==> src/rtl/tracker_pkg.sv <==
// Shared definitions for the solar-tracker axis sequencers and max_counter:
// default widths, servo direction encoding, sequencer states and the
// per-state decode of the registered control strobes.
package tracker_pkg;

  // Default widths; max_counter uses the same count width as the sequencer.
  localparam int DEF_CW = 15;
  localparam int DEF_VW = 12;

  // Servo direction encoding.
  localparam logic DIR_FWD  = 1'b0;  // toward 180 degrees
  localparam logic DIR_BACK = 1'b1;  // toward 0 degrees

  typedef enum logic [2:0] {
    ST_IDLE    = 3'd0,
    ST_CLEAR   = 3'd1,
    ST_SWEEP   = 3'd2,
    ST_ARM     = 3'd3,
    ST_RETURN  = 3'd4,
    ST_RELEASE = 3'd5
  } sweep_state_t;

  // Control strobes driven by the sequencer, all registered.
  typedef struct packed {
    logic mc;
    logic cnt_rst;
    logic move;
    logic dir;
    logic busy;
    logic done;
  } sweep_ctl_t;

  // Moore decode of the strobes for a given state.
  function automatic sweep_ctl_t f_decode(input sweep_state_t st);
    sweep_ctl_t c;
    c = '0;
    c.dir = DIR_FWD;
    case (st)
      ST_IDLE: begin
        c = '0;
      end
      ST_CLEAR: begin
        c.cnt_rst = 1'b1;
        c.busy    = 1'b1;
      end
      ST_SWEEP: begin
        c.move = 1'b1;
        c.dir  = DIR_FWD;
        c.busy = 1'b1;
      end
      ST_ARM: begin
        // Direction flips only once RETURN starts, so the servo sees one
        // idle cycle before reversing.
        c.mc   = 1'b1;
        c.busy = 1'b1;
      end
      ST_RETURN: begin
        c.mc   = 1'b1;
        c.move = 1'b1;
        c.dir  = DIR_BACK;
        c.busy = 1'b1;
      end
      ST_RELEASE: begin
        c.cnt_rst = 1'b1;
        c.done    = 1'b1;
        c.busy    = 1'b1;
      end
      default: begin
        c = '0;
      end
    endcase
    return c;
  endfunction

endpackage

==> src/rtl/peak_hold.sv <==
// Peak tracker for one sweep: remembers the largest voltage sample and the
// position count at which it was first seen. Cleared when a new sweep is
// accepted; only samples presented with i_en are considered.
module peak_hold
  import tracker_pkg::*;
#(
  parameter int CW = DEF_CW,
  parameter int VW = DEF_VW
) (
  input  logic          i_clk,
  input  logic          i_rst,
  input  logic          i_clr,
  input  logic          i_en,
  input  logic [VW-1:0] i_val,
  input  logic [CW-1:0] i_pos,
  output logic [VW-1:0] o_max_val,
  output logic [CW-1:0] o_max_pos
);

  logic [VW-1:0] r_max_val;
  logic [CW-1:0] r_max_pos;
  logic          w_capture;

  // Strict compare: an equal later sample does not move the recorded peak.
  assign w_capture = i_en && (i_val > r_max_val);

  // Peak value/position register with clear on new sweep.
  always_ff @(posedge i_clk or posedge i_rst) begin
    if (i_rst) begin
      r_max_val <= '0;
      r_max_pos <= '0;
    end else if (i_clr) begin
      r_max_val <= '0;
      r_max_pos <= '0;
    end else if (w_capture) begin
      r_max_val <= i_val;
      r_max_pos <= i_pos;
    end
  end

  assign o_max_val = r_max_val;
  assign o_max_pos = r_max_pos;

endmodule

==> src/rtl/sweep_sequencer.sv <==
// One-axis sweep sequencer: sweeps the servo forward while recording the
// photo-voltage peak, then drives back until the position count matches the
// peak position. Drives MC/CNT_RST of max_counter and watches its CNT_RU flag
// as a guard against a counter that has run dry.
module sweep_sequencer
  import tracker_pkg::*;
#(
  parameter int CW = DEF_CW,
  parameter int VW = DEF_VW
) (
  input  logic          CLK,
  input  logic          RST,
  input  logic          START,
  input  logic          LIMIT,
  input  logic [VW-1:0] VOLT,
  input  logic          VOLT_VALID,
  input  logic          CNT_RU,
  output logic          MC,
  output logic          CNT_RST,
  output logic          MOVE,
  output logic          DIR,
  output logic          BUSY,
  output logic          DONE,
  output logic          FAULT,
  output logic [VW-1:0] MAX_VAL,
  output logic [CW-1:0] MAX_POS
);

  localparam logic [CW-1:0] POS_ONE = CW'(1);

  // The forward sweep stops when the position count can no longer grow.
  function automatic logic f_pos_full(input logic [CW-1:0] p);
    return &p;
  endfunction

  sweep_state_t  r_state;
  sweep_state_t  w_state_nxt;
  logic [CW-1:0] r_pos;
  logic [CW-1:0] w_pos_nxt;
  logic          r_fault;
  logic          w_fault_nxt;
  sweep_ctl_t    r_ctl;
  sweep_ctl_t    w_ctl_nxt;
  logic          w_accept;
  logic          w_sample_en;
  logic [VW-1:0] w_max_val;
  logic [CW-1:0] w_max_pos;

  assign w_sample_en = (r_state == ST_SWEEP) && VOLT_VALID;

  peak_hold #(
    .CW (CW),
    .VW (VW)
  ) u_peak_hold (
    .i_clk     (CLK),
    .i_rst     (RST),
    .i_clr     (w_accept),
    .i_en      (w_sample_en),
    .i_val     (VOLT),
    .i_pos     (r_pos),
    .o_max_val (w_max_val),
    .o_max_pos (w_max_pos)
  );

  // Next-state, position and fault logic; strobes decoded from the next state.
  always_comb begin
    w_state_nxt = r_state;
    w_pos_nxt   = r_pos;
    w_fault_nxt = r_fault;
    w_accept    = 1'b0;
    case (r_state)
      ST_IDLE: begin
        if (START) begin
          w_accept    = 1'b1;
          w_state_nxt = ST_CLEAR;
          w_pos_nxt   = '0;
          w_fault_nxt = 1'b0;
        end
      end
      ST_CLEAR: begin
        w_state_nxt = ST_SWEEP;
      end
      ST_SWEEP: begin
        // The cycle that leaves SWEEP does not advance pos, so pos stays on
        // the last position that was actually sampled.
        if (LIMIT) begin
          w_state_nxt = ST_ARM;
        end else if (f_pos_full(r_pos)) begin
          w_fault_nxt = 1'b1;
          w_state_nxt = ST_ARM;
        end else begin
          w_pos_nxt = r_pos + POS_ONE;
        end
      end
      ST_ARM: begin
        w_pos_nxt   = r_pos - POS_ONE;
        w_state_nxt = ST_RETURN;
      end
      ST_RETURN: begin
        // Reaching the peak wins over the counter flag; an exhausted counter
        // means a zero-length sweep or a counter out of step with pos.
        if (r_pos == w_max_pos) begin
          w_state_nxt = ST_RELEASE;
        end else if (!CNT_RU) begin
          w_fault_nxt = 1'b1;
          w_state_nxt = ST_RELEASE;
        end else begin
          w_pos_nxt = r_pos - POS_ONE;
        end
      end
      ST_RELEASE: begin
        w_state_nxt = ST_IDLE;
      end
      default: begin
        w_state_nxt = ST_IDLE;
      end
    endcase
    w_ctl_nxt = f_decode(w_state_nxt);
  end

  // State, position, fault and registered strobe outputs.
  always_ff @(posedge CLK or posedge RST) begin
    if (RST) begin
      r_state <= ST_IDLE;
      r_pos   <= '0;
      r_fault <= 1'b0;
      r_ctl   <= '0;
    end else begin
      r_state <= w_state_nxt;
      r_pos   <= w_pos_nxt;
      r_fault <= w_fault_nxt;
      r_ctl   <= w_ctl_nxt;
    end
  end

  assign MC      = r_ctl.mc;
  assign CNT_RST = r_ctl.cnt_rst;
  assign MOVE    = r_ctl.move;
  assign DIR     = r_ctl.dir;
  assign BUSY    = r_ctl.busy;
  assign DONE    = r_ctl.done;
  assign FAULT   = r_fault;
  assign MAX_VAL = w_max_val;
  assign MAX_POS = w_max_pos;

endmodule
==> config.mk <==
export PLATFORM = asap7
export DESIGN_NAME = sweep_sequencer
export DESIGN_NICKNAME = d
export VERILOG_FILES = /design/src/rtl/tracker_pkg.sv /design/src/rtl/peak_hold.sv /design/src/rtl/sweep_sequencer.sv
export SDC_FILE = /design/constraint.sdc
export NUM_CORES = 1
export LEC_CHECK = 0
export BUFFER_PORTS_ARGS = -buffer_cell BUFx2_ASAP7_75t_R
export CAP_MARGIN = 10
export CORE_MARGIN = 1
export CORE_UTILIZATION = 26
export CORNER = BC
export DETAILED_ROUTE_END_ITERATION = 6
export PLACE_DENSITY = 0.57
export SKIP_CTS_REPAIR_TIMING = 1
export SLEW_MARGIN = 20
export SYNTH_ARGS = -nofsm -noshare
export SYNTH_HDL_FRONTEND = slang
export SYNTH_HIERARCHICAL = 1
export SYNTH_MINIMUM_KEEP_SIZE = 0
export SYNTH_SLANG_ARGS = --single-unit
==> constraint.sdc <==
# times in ps, capacitances in fF
create_clock -name CLK -period 350 [get_ports CLK]
set_clock_uncertainty 15 [all_clocks]
set_input_delay 35 -clock CLK [delete_from_list [all_inputs] [get_ports CLK]]
set_output_delay 35 -clock CLK [all_outputs]
set_load 5 [all_outputs]
==> reports/results.ini, run 1 <==
[status]
status=complete, no violations

[routing]
wl_per_cell_um=2.07
routed-wl-m4_um=108
dr_total_vias=4452
wl_m3_um=664
first_iter_violations=89
firstDrtPassIters=4
routed_via_density=6.91
post-route-drc-count=0
ant_nets=0
drt_wl_total_mm=1.33
wl_m2_um=536

[layout]
fin_cells=644
fin_util_pct=30.7
antennaDiodeCount=0
syn2layout_area_growth_pct=16.0
stdcell_area_sq_um=66.1
drive_above_1_share_pct=34.3
fin_nets=554
fill_cells=1041

[synth]
async_flop_share_pct=100
synth_top_area_cell=DFFASRHQNx1
ys_ff_latch=52
synth_area_sq_um=57.0
syn_area_per_cell_sq_um=0.132
synth-seq-area-share_pct=34.6
synth_top_area_share_pct=34.6
synth_cell_types=42
syn_inst=431
synth.area.top_cells=DFFASRHQNx1 (35%), XNOR2x2 (6.2%), NOR2x1 (5.4%), AND4x1 (4.8%), INVx1 (4.5%)
synth_warnings=33
synthFlopType=DFFASRHQNx1

[clocking]
htree_num_levels=2
worstSkewPairLatency_ps=47
cts.clk_slew.worst_paths_ps=24
clkSinkCount=52
cts_buffers=5
tritoncts=done
cts_root_buf=BUFx4
clock_path_buffers=2

[placement]
port_buffers=51
hpwl_um=938
gp_congestion=0.553
placed_cells=622
placed_cell_area_sq_um=64.0

[setup_path]
cp_data_required_time_ps=370
crit_start=r_state[1]
worst_setup_path_end_kind=flop
endpoint=r_pos[12]
crit_path_max_incr_delay_ps=46
critPathSlowestCell=DFFASRHQNx1
critPathArrivalTime_ps=329
crit_type=flop to flop
critPathLaunchType=flop
regToRegStartpoint=r_state[1]
crit_fanout=9
rr_endpoint=r_pos[12]
path_cells=INVx1 > NAND2x1 > INVx1 > FAx1 > INVx1 > OR3x1 > OR4x1 > OR5x1 > AND2x2 > OR3x1 > OAI21x1
reg2reg_depth=11
reg2reg_slack_ps=41
cpMostUsedCell=INVx1

[sta]
setup_violations=0
tightestPinTransition_ps=183
hold_viol_final=0
grt_setup_unrepaired=false
slew_headroom_pct=42.9
final.setup.tns_ps=0
finalCritPeriodShare_pct=88.3
fmax_mhz=3240
maxSlewViolCount=0
period_needed_ps=309

[pwr]
internal_power_uw=905
p_leak_uw=0.0340
power.density_mw_per_mm2=26900
comb_power_share_pct=69.6
ir_worst_vdd_uv=6610
p_sw_share_pct=49.0
p_clk_share_pct=7.3
pwr-share-seq_pct=23.1
power_switching_uw=871

[floorplan]
die_h_um=16.8
pin_count=52
coreArea_sq_um=215
rows=54
floorplan.initialDensity_pct=26.5
die_w_um=16.8
dieArea_sq_um=282

[hold_path]
hold_class=input pin to flop

[grt]
grt_pass1_wl_mm=2.06
grt_overflow_total=0
grtUsageTotal_pct=5.62
first_global_vias=4054
grt_max_degree=29

[job]
maxCapViolCount=0

[cell usage in the layout (no fill, tap or decap), types with 4 or more instances in the layout]
master	n
INVx1	59
AND2x2	9
OR3x1	14
OR5x1	7
DFFASRHQNx1	52
BUFx3	17
NOR2x1	35
TIEHIx1	52
AO21x2	20
AND4x2	4
AO22x1	4
XNOR2x2	22
OR4x1	20
AOI21x1	13
OAI21x1	14
BUFx4	5
AND5x1	5
AND4x1	27
OA21x2	20
BUFx2	65
XNOR2x1	6
AO21x1	19
NAND2x1	12
OA211x2	6
[flip-flops by register name, indices dropped and copies added (netlist names), 3 cells and up]
name,flops
u_peak_hold/o_max_val,12
r_pos,15
u_peak_hold/o_max_pos,15
r_state,3
[Yosys cell counts, drive strengths merged (5+ instances only)]
cell type and number:
AND2 10, AND4 31, AND5 5, AO21 39
AOI21 13, BUF 35, DFFASRHQN 52, INV 60
NAND2 13, NOR2 35, OA21 20, OA211 6
OAI21 14, OR3 14, OR4 20, OR5 7
XNOR2 28
[area by class of cell]
class	count	area (sq um)	share of cell area, %
Inverter	60	2.64	3.99
Clock inverter	3	0.525	0.794
Sequential cell	52	19.7	29.8
Tap cell	108	3.15	4.77
Timing Repair Buffer	82	6.23	9.42
Clock buffer	5	0.510	0.772
Tie cell	52	2.27	3.44
Multi-Input combinational cell	282	31.1	47.0
[critical path: cells and delay by family (launching register included)]
kind | cells | cell delay [ps]
AOI/OAI and AO/OA | 1 | 6
adders and majority gates | 1 | 21
buffers and inverters | 3 | 60
DFF | 1 | 46
and+or+nand+nor | 6 | 148
[per-stage QoR]
| step | hold WS, ps | power (uW) | setup slack (ps) |
|---|---|---|---|
| 3_5_place_dp | 25.2 | 1640 | 44.6 |
| 5_1_grt | 4.70 | 1840 | 29.0 |
| 2_1_floorplan | 23.1 | 1520 | 2.88 |
| 6_report | 7.01 | 1780 | 41.0 |
| 3_3_place_gp | 24.9 | 1640 | 47.6 |
| 4_1_cts | -5.91 | 1770 | 41.8 |
[worst min-delay path by stage]
stage	startpoint	end	slack, ps	depth (start not counted)
final	CNT_RU	DONE	7	4
after global routing	VOLT[10]	u_peak_hold/o_max_val[10]	5	3
after CTS	CNT_RU	DONE	-6	3
after detailed placement	FAULT	FAULT	25	1
after global placement	FAULT	FAULT	25	1
after floorplan	FAULT	FAULT	23	1
[power by group through the flow]
stage / Combinational (uW) / Clock (uW) / Sequential (uW)
after global placement: 1220 / 0 / 414
after CTS: 1230 / 132 / 410
after detailed placement: 1230 / 0 / 416
final: 1240 / 129 / 410
after floorplan: 1140 / 0 / 383
after global routing: 1280 / 138 / 417
[per-layer routing]
| metal | vias up | global-route usage, % | share of wire [%] |
|---|---|---|---|
| M7 | - | 0 | 0 |
| M2 | 2574 | 12.7 | 40 |
| M6 | 0 | 0 | 0 |
| M1 | 1634 | - | - |
| M4 | 25 | 2.00 | 8.1 |
| M5 | 0 | 1.04 | 1.7 |
| M3 | 219 | 11.5 | 50 |
[cells by family (layout without fill, tap and decap cells)]
| kind of cell | count (synthesis) | count (layout) | synth area share [%] |
|---|---|---|---|
| xor+xnor | 29 | 29 | 8.32 |
| other cells | 2 | 52 | 0.154 |
| compound gates | 110 | 110 | 21.6 |
| fa+ha+maj | 2 | 2 | 0.589 |
| buf+inv | 95 | 150 | 10.7 |
| flops | 52 | 52 | 34.6 |
| simple gates | 141 | 141 | 24.0 |
No activity file was read; power rests on OpenSTA's default activity.
==> inputs of run 2 (changes only) <==
--- a/config.mk
+++ b/config.mk
@@ -5,6 +5,7 @@
 export SDC_FILE = /design/constraint.sdc
 export NUM_CORES = 1
 export LEC_CHECK = 0
+export ABC_AREA = 1
 export BUFFER_PORTS_ARGS = -buffer_cell BUFx2_ASAP7_75t_R
 export CAP_MARGIN = 10
 export CORE_MARGIN = 1
@@ -12,6 +13,7 @@
 export CORNER = BC
 export DETAILED_ROUTE_END_ITERATION = 6
 export PLACE_DENSITY = 0.57
+export REMOVE_ABC_BUFFERS = 1
 export SKIP_CTS_REPAIR_TIMING = 1
 export SLEW_MARGIN = 20
 export SYNTH_ARGS = -nofsm -noshare
==> run 2 against run 1 <==
Via count rose by 0.58%. Cell count rose by 17%. Synthesized cell count rose by 25%. Routed wire length rose by 3.8%. Sequential share of layout area fell by 5.0 points. Core utilization fell by 0.94 points. Total power rose by 43%. Register-to-register slack got worse by 10 ps. Cell area rose by 20%. Worst setup slack got worse by 10 ps. Fmax fell by 3.2%. Clock power rose by 5%.
==> reports/results.ini, run 2 <==
[sta]
fin_ws_ps=30.8
tightestPinTransition_ps=175
period_needed_ps=319
final.setup.tns_ps=0
setup_violations=0
slew_headroom_pct=45.4
hold_viol_final=0
fmax_mhz=3130
finalCritPeriodShare_pct=91.2
fin_hold_ws_ps=3.60
maxSlewViolCount=0
grt_setup_unrepaired=false

[routing]
firstDrtPassIters=3
dr_total_vias=4478
drt_wl_total_mm=1.38
wl_m3_um=688
wl_per_cell_um=1.83
post-route-drc-count=0
highest_layer=M5
routed-wl-m4_um=59
routed_via_density=5.92
first_iter_violations=102
ant_nets=0
wl_m2_um=594

[clocking]
cts.clk_slew.worst_paths_ps=25
cts_buffers=5
htree_num_levels=2
worstSkewPairLatency_ps=46
clkSinkCount=52
clock_path_buffers=2
tritoncts=done
cts_root_buf=BUFx4

[synth]
synthFlopType=DFFASRHQNx1
synth-seq-area-share_pct=27.9
async_flop_share_pct=100
synth_cell_types=39
synthTopCellsByCount=NAND2x1 (72), INVx1 (71), OAI21x1 (64)
ys_ff_latch=52
synth_area_sq_um=70.5
syn_area_per_cell_sq_um=0.131
synth_warnings=33
syn_inst=539
synth_top_area_cell=DFFASRHQNx1
synth_top_area_share_pct=27.9
yosysMostFrequentCell=NAND2x1
synth.area.top_cells=DFFASRHQNx1 (28%), OAI21x1 (11%), XOR2x2 (9.5%), NAND2x1 (8.9%), NAND2x2 (6.8%)

[floorplan]
coreArea_sq_um=266
die_h_um=18.5
rows=60
dieArea_sq_um=341
floorplan.initialDensity_pct=26.5
pin_count=52
die_w_um=18.5

[setup_path]
worst_setup_path_end_kind=flop
crit_fanout=16
cp_data_required_time_ps=366
critPathArrivalTime_ps=335
reg2reg_depth=10
critPathLaunchType=flop
crit_type=flop to flop

[pwr]
power.density_mw_per_mm2=32000
p_leak_uw=0.0441
power_uw=2540
ir_worst_vdd_uv=8200

[layout]
final_common_cell=NAND2x1
syn2layout_area_growth_pct=12.4
layout_common_cells=NAND2x1 (72), INVx1 (71), OAI21x1 (64), BUFx2 (53)
antennaDiodeCount=0
drive_above_1_share_pct=31.4
fin_nets=654

[placement]
gp_congestion=0.568
place_ws_ps=37.4
hpwl_mm=1.11
port_buffers=51

[grt]
grt_max_degree=28
grt_overflow_total=0
grt_pass1_wl_mm=2.22
first_global_vias=4342
grtUsageTotal_pct=4.99

[hold_path]
hold_class=input pin to flop
worstHoldPathCells=4

[job]
maxCapViolCount=0

[status]
status=complete, no violations

[run 2: per-stage QoR]
stage	instance area [sq um]	cells	utilization, %
after floorplan	70.5	569	-
after global placement	78.3	747	29.4
after detailed placement	78.3	747	29.4
after CTS	79.2	755	29.8
after global routing	79.3	756	29.8
final	79.3	756	29.8
[run 2: area by class of cell]
cell class / count / area [sq um]
well taps: 120 / 3.50
multi-input cells: 385 / 44.8
fillers: 1272 / 187
clock inverters: 1 / 0.0729
flip-flops and latches: 52 / 19.7
tie cells: 52 / 2.27
repair buffers: 59 / 4.40
inverters: 80 / 3.70
clock buffers: 7 / 0.816
[run 2: power by group]
group	total, uW	internal [uW]	switching (uW)
Clock	135	59.1	75.6
Combinational	1940	785	1150
Sequential	462	339	123
Total	2540	1180	1350
[run 2: path summary, 6_finish.rpt]
| kind | from | to | slack (ps) |
|---|---|---|---|
| max | r_state[1] | r_pos[7] | 31 |
| min | VOLT[0] | u_peak_hold/o_max_val[0] | 4 |
| max reg2reg | r_state[1] | r_pos[7] | 31 |
| min reg2reg | FAULT | FAULT | 34 |
| max in group asynchronous | RST | u_peak_hold/o_max_val[0] | 274 |
| min in group asynchronous | RST | r_state[2] | 18 |
[run 2: routing by layer]
metal | global-route usage [%] | up-vias
M1 | - | 1798
M2 | 12.2 | 2490
M3 | 10.2 | 147
M4 | 0.582 | 43
M5 | 1.27 | 0
M6 | 0 | 0
M7 | 0 | -
[run 2: logic make-up after synthesis]
group	Yosys count	synth area share (%)
xor gates and xnor gates	61	14.0
buffers and inverters	100	8.43
DFF	52	27.9
AOI/OAI and AO/OA	122	19.8
other	2	0.124
adders and majority gates	2	0.475
and+or+nand+nor	200	29.2
[run 2: critical path, cell delays in order (launching register included)]
cell	delay [ps]
DFFASRHQNx1	59
INVx2	14
NAND3x2	24
BUFx3	31
OR3x2	22
NOR2x2	8
NOR2x1	10
OAI21x1	36
NOR2x2	47
INVx6	16
OAI21x1	13
==> inputs of run 3 (changes only) <==
--- a/config.mk
+++ b/config.mk
@@ -9,10 +9,10 @@
 export BUFFER_PORTS_ARGS = -buffer_cell BUFx2_ASAP7_75t_R
 export CAP_MARGIN = 10
 export CORE_MARGIN = 1
-export CORE_UTILIZATION = 26
+export CORE_UTILIZATION = 55
 export CORNER = BC
 export DETAILED_ROUTE_END_ITERATION = 6
-export PLACE_DENSITY = 0.57
+export PLACE_DENSITY = 0.91
 export REMOVE_ABC_BUFFERS = 1
 export SKIP_CTS_REPAIR_TIMING = 1
 export SLEW_MARGIN = 20
==> run 3 against run 2 <==
Hold slack worse by 1.2 ps. Critical path depth down 1. Global-route usage up 4.0 points. Core utilization up 33 points. Register-to-register slack better by 22 ps. Non-clock buffer count unchanged. Fmax up 7.5%. Sequential share of layout area up 0.39 points. First-iteration DRC count down 36%. Highest routed layer unchanged. Sequential power up 1%. Cell area down 1.5%. Largest cell class unchanged.
==> reports/results.ini, run 3 (same netlist as run 2, synthesis figures left out) <==
[clocking]
clock_path_buffers=2
cts.clk_slew.worst_paths_ps=24
htree_num_levels=2
worstSkewPairLatency_ps=46
cts_buffers=5
cts_root_buf=BUFx4
tritoncts=done
clkSinkCount=52

[routing]
routed_via_density=6.59
routed-wl-m4_um=118
firstDrtPassIters=4
drt_wl_total_mm=1.29
wl_per_cell_um=1.79
highest_layer=M5
first_iter_violations=65
wl_m3_um=671
ant_nets=0
dr_total_vias=4731
post-route-drc-count=0
wl_m2_um=444

[layout]
fill_cells=613
final_common_cell=NAND2x1
drive_above_1_share_pct=31.4
syn2layout_area_growth_pct=10.6
fin_util_pct=62.5
fin_nets=654
antennaDiodeCount=0
layout_common_cells=NAND2x1 (72), INVx1 (71), OAI21x1 (64)
stdcell_area_sq_um=78.0

[pwr]
power.density_mw_per_mm2=32300
p_leak_uw=0.0439
p_sw_share_pct=53.8
power_switching_uw=1360
p_clk_share_pct=4.8
ir_worst_vdd_uv=16100
comb_power_share_pct=76.7
internal_power_uw=1160
pwr-share-seq_pct=18.5

[sta]
fmax_mhz=3370
finalCritPeriodShare_pct=84.8
grt_setup_unrepaired=false
fin_hold_ws_ps=2.36
slew_headroom_pct=43.7
final.setup.tns_ps=0
hold_viol_final=0
period_needed_ps=297
maxSlewViolCount=0
setup_violations=0
fin_ws_ps=53.1
tightestPinTransition_ps=180

[placement]
hpwl_mm=1.03
port_buffers=51
place_ws_ps=60.4
gp_congestion=0.592
placed_cell_area_sq_um=77.2

[floorplan]
die_h_um=13.3
floorplan.initialDensity_pct=56.5
dieArea_sq_um=178
die_w_um=13.3
pin_count=52
rows=41
coreArea_sq_um=125

[setup_path]
crit_type=flop to flop
crit_fanout=24
critical-path-top-delay-family=simple AND/OR/NAND/NOR gates
critPathArrivalTime_ps=313
cp_num_buf_inv=2
reg2reg_slack_ps=53
critPathLaunchType=flop
path_cells=NAND3x2 > BUFx3 > OR3x2 > NOR2x2 > NOR2x1 > OAI21x1 > NOR2x2 > INVx6 > OAI21x1
worst_setup_path_end_kind=flop
cp_data_required_time_ps=366
critPathSlowestCell=DFFASRHQNx1
crit_path_max_incr_delay_ps=76

[job]
maxCapViolCount=0

[grt]
grtUsageTotal_pct=8.99
first_global_vias=4457
grt_overflow_total=0
grt_max_degree=28
grt_pass1_wl_mm=2.09

[hold_path]
hold_class=input pin to flop

[status]
status=complete, no violations

==> run 3: power by group through the flow <==
stage	clock network [uW]	registers [uW]	logic (uW)
after floorplan	0	457	1710
after global placement	0	470	1900
after detailed placement	0	474	1920
after CTS	121	466	1930
after global routing	128	474	2000
final	120	467	1930
==> run 3: final cells by class <==
cell class / count / area (sq um) / area share, %
Sequential cell: 52 / 19.7 / 25.3
Inverter: 80 / 3.70 / 4.75
Clock inverter: 3 / 0.262 / 0.336
Tie cell: 52 / 2.27 / 2.91
Multi-Input combinational cell: 385 / 44.8 / 57.4
Tap cell: 82 / 2.39 / 3.06
Timing Repair Buffer: 59 / 4.40 / 5.64
Clock buffer: 5 / 0.510 / 0.654
==> run 3: stage by stage <==
| stage | total power [uW] | cells |
|---|---|---|
| CTS | 2510 | 717 |
| global placement | 2370 | 709 |
| floorplan | 2170 | 569 |
| finish | 2520 | 718 |
| detailed placement | 2400 | 709 |
| global route | 2600 | 718 |
==> run 3: final timing paths <==
kind,startpoint,end,depth (start not counted)
worst max-delay path,r_state[0],r_pos[7],9
min in group asynchronous,RST,r_pos[10],2
worst min-delay path,VOLT[2],u_peak_hold/o_max_val[2],4
worst min register to register,FAULT,FAULT,3
max in group asynchronous,RST,u_peak_hold/o_max_pos[12],2
worst max register to register,r_state[0],r_pos[7],9
==> run 3: worst register-to-register path, stage by stage (launching register included) <==
cell and delay, ps:
DFFASRHQNx1 76, NAND3x2 28, BUFx3 38, OR3x2 25, NOR2x2 9, NOR2x1 11
OAI21x1 17, NOR2x2 34, INVx6 18, OAI21x1 13
==> run 3: per-layer routing <==
metal,up-vias,GRT usage (%)
M7,-,0
M6,0,0
M5,0,2.81
M4,62,1.36
M3,295,19.4
M2,2575,20.1
M1,1799,-
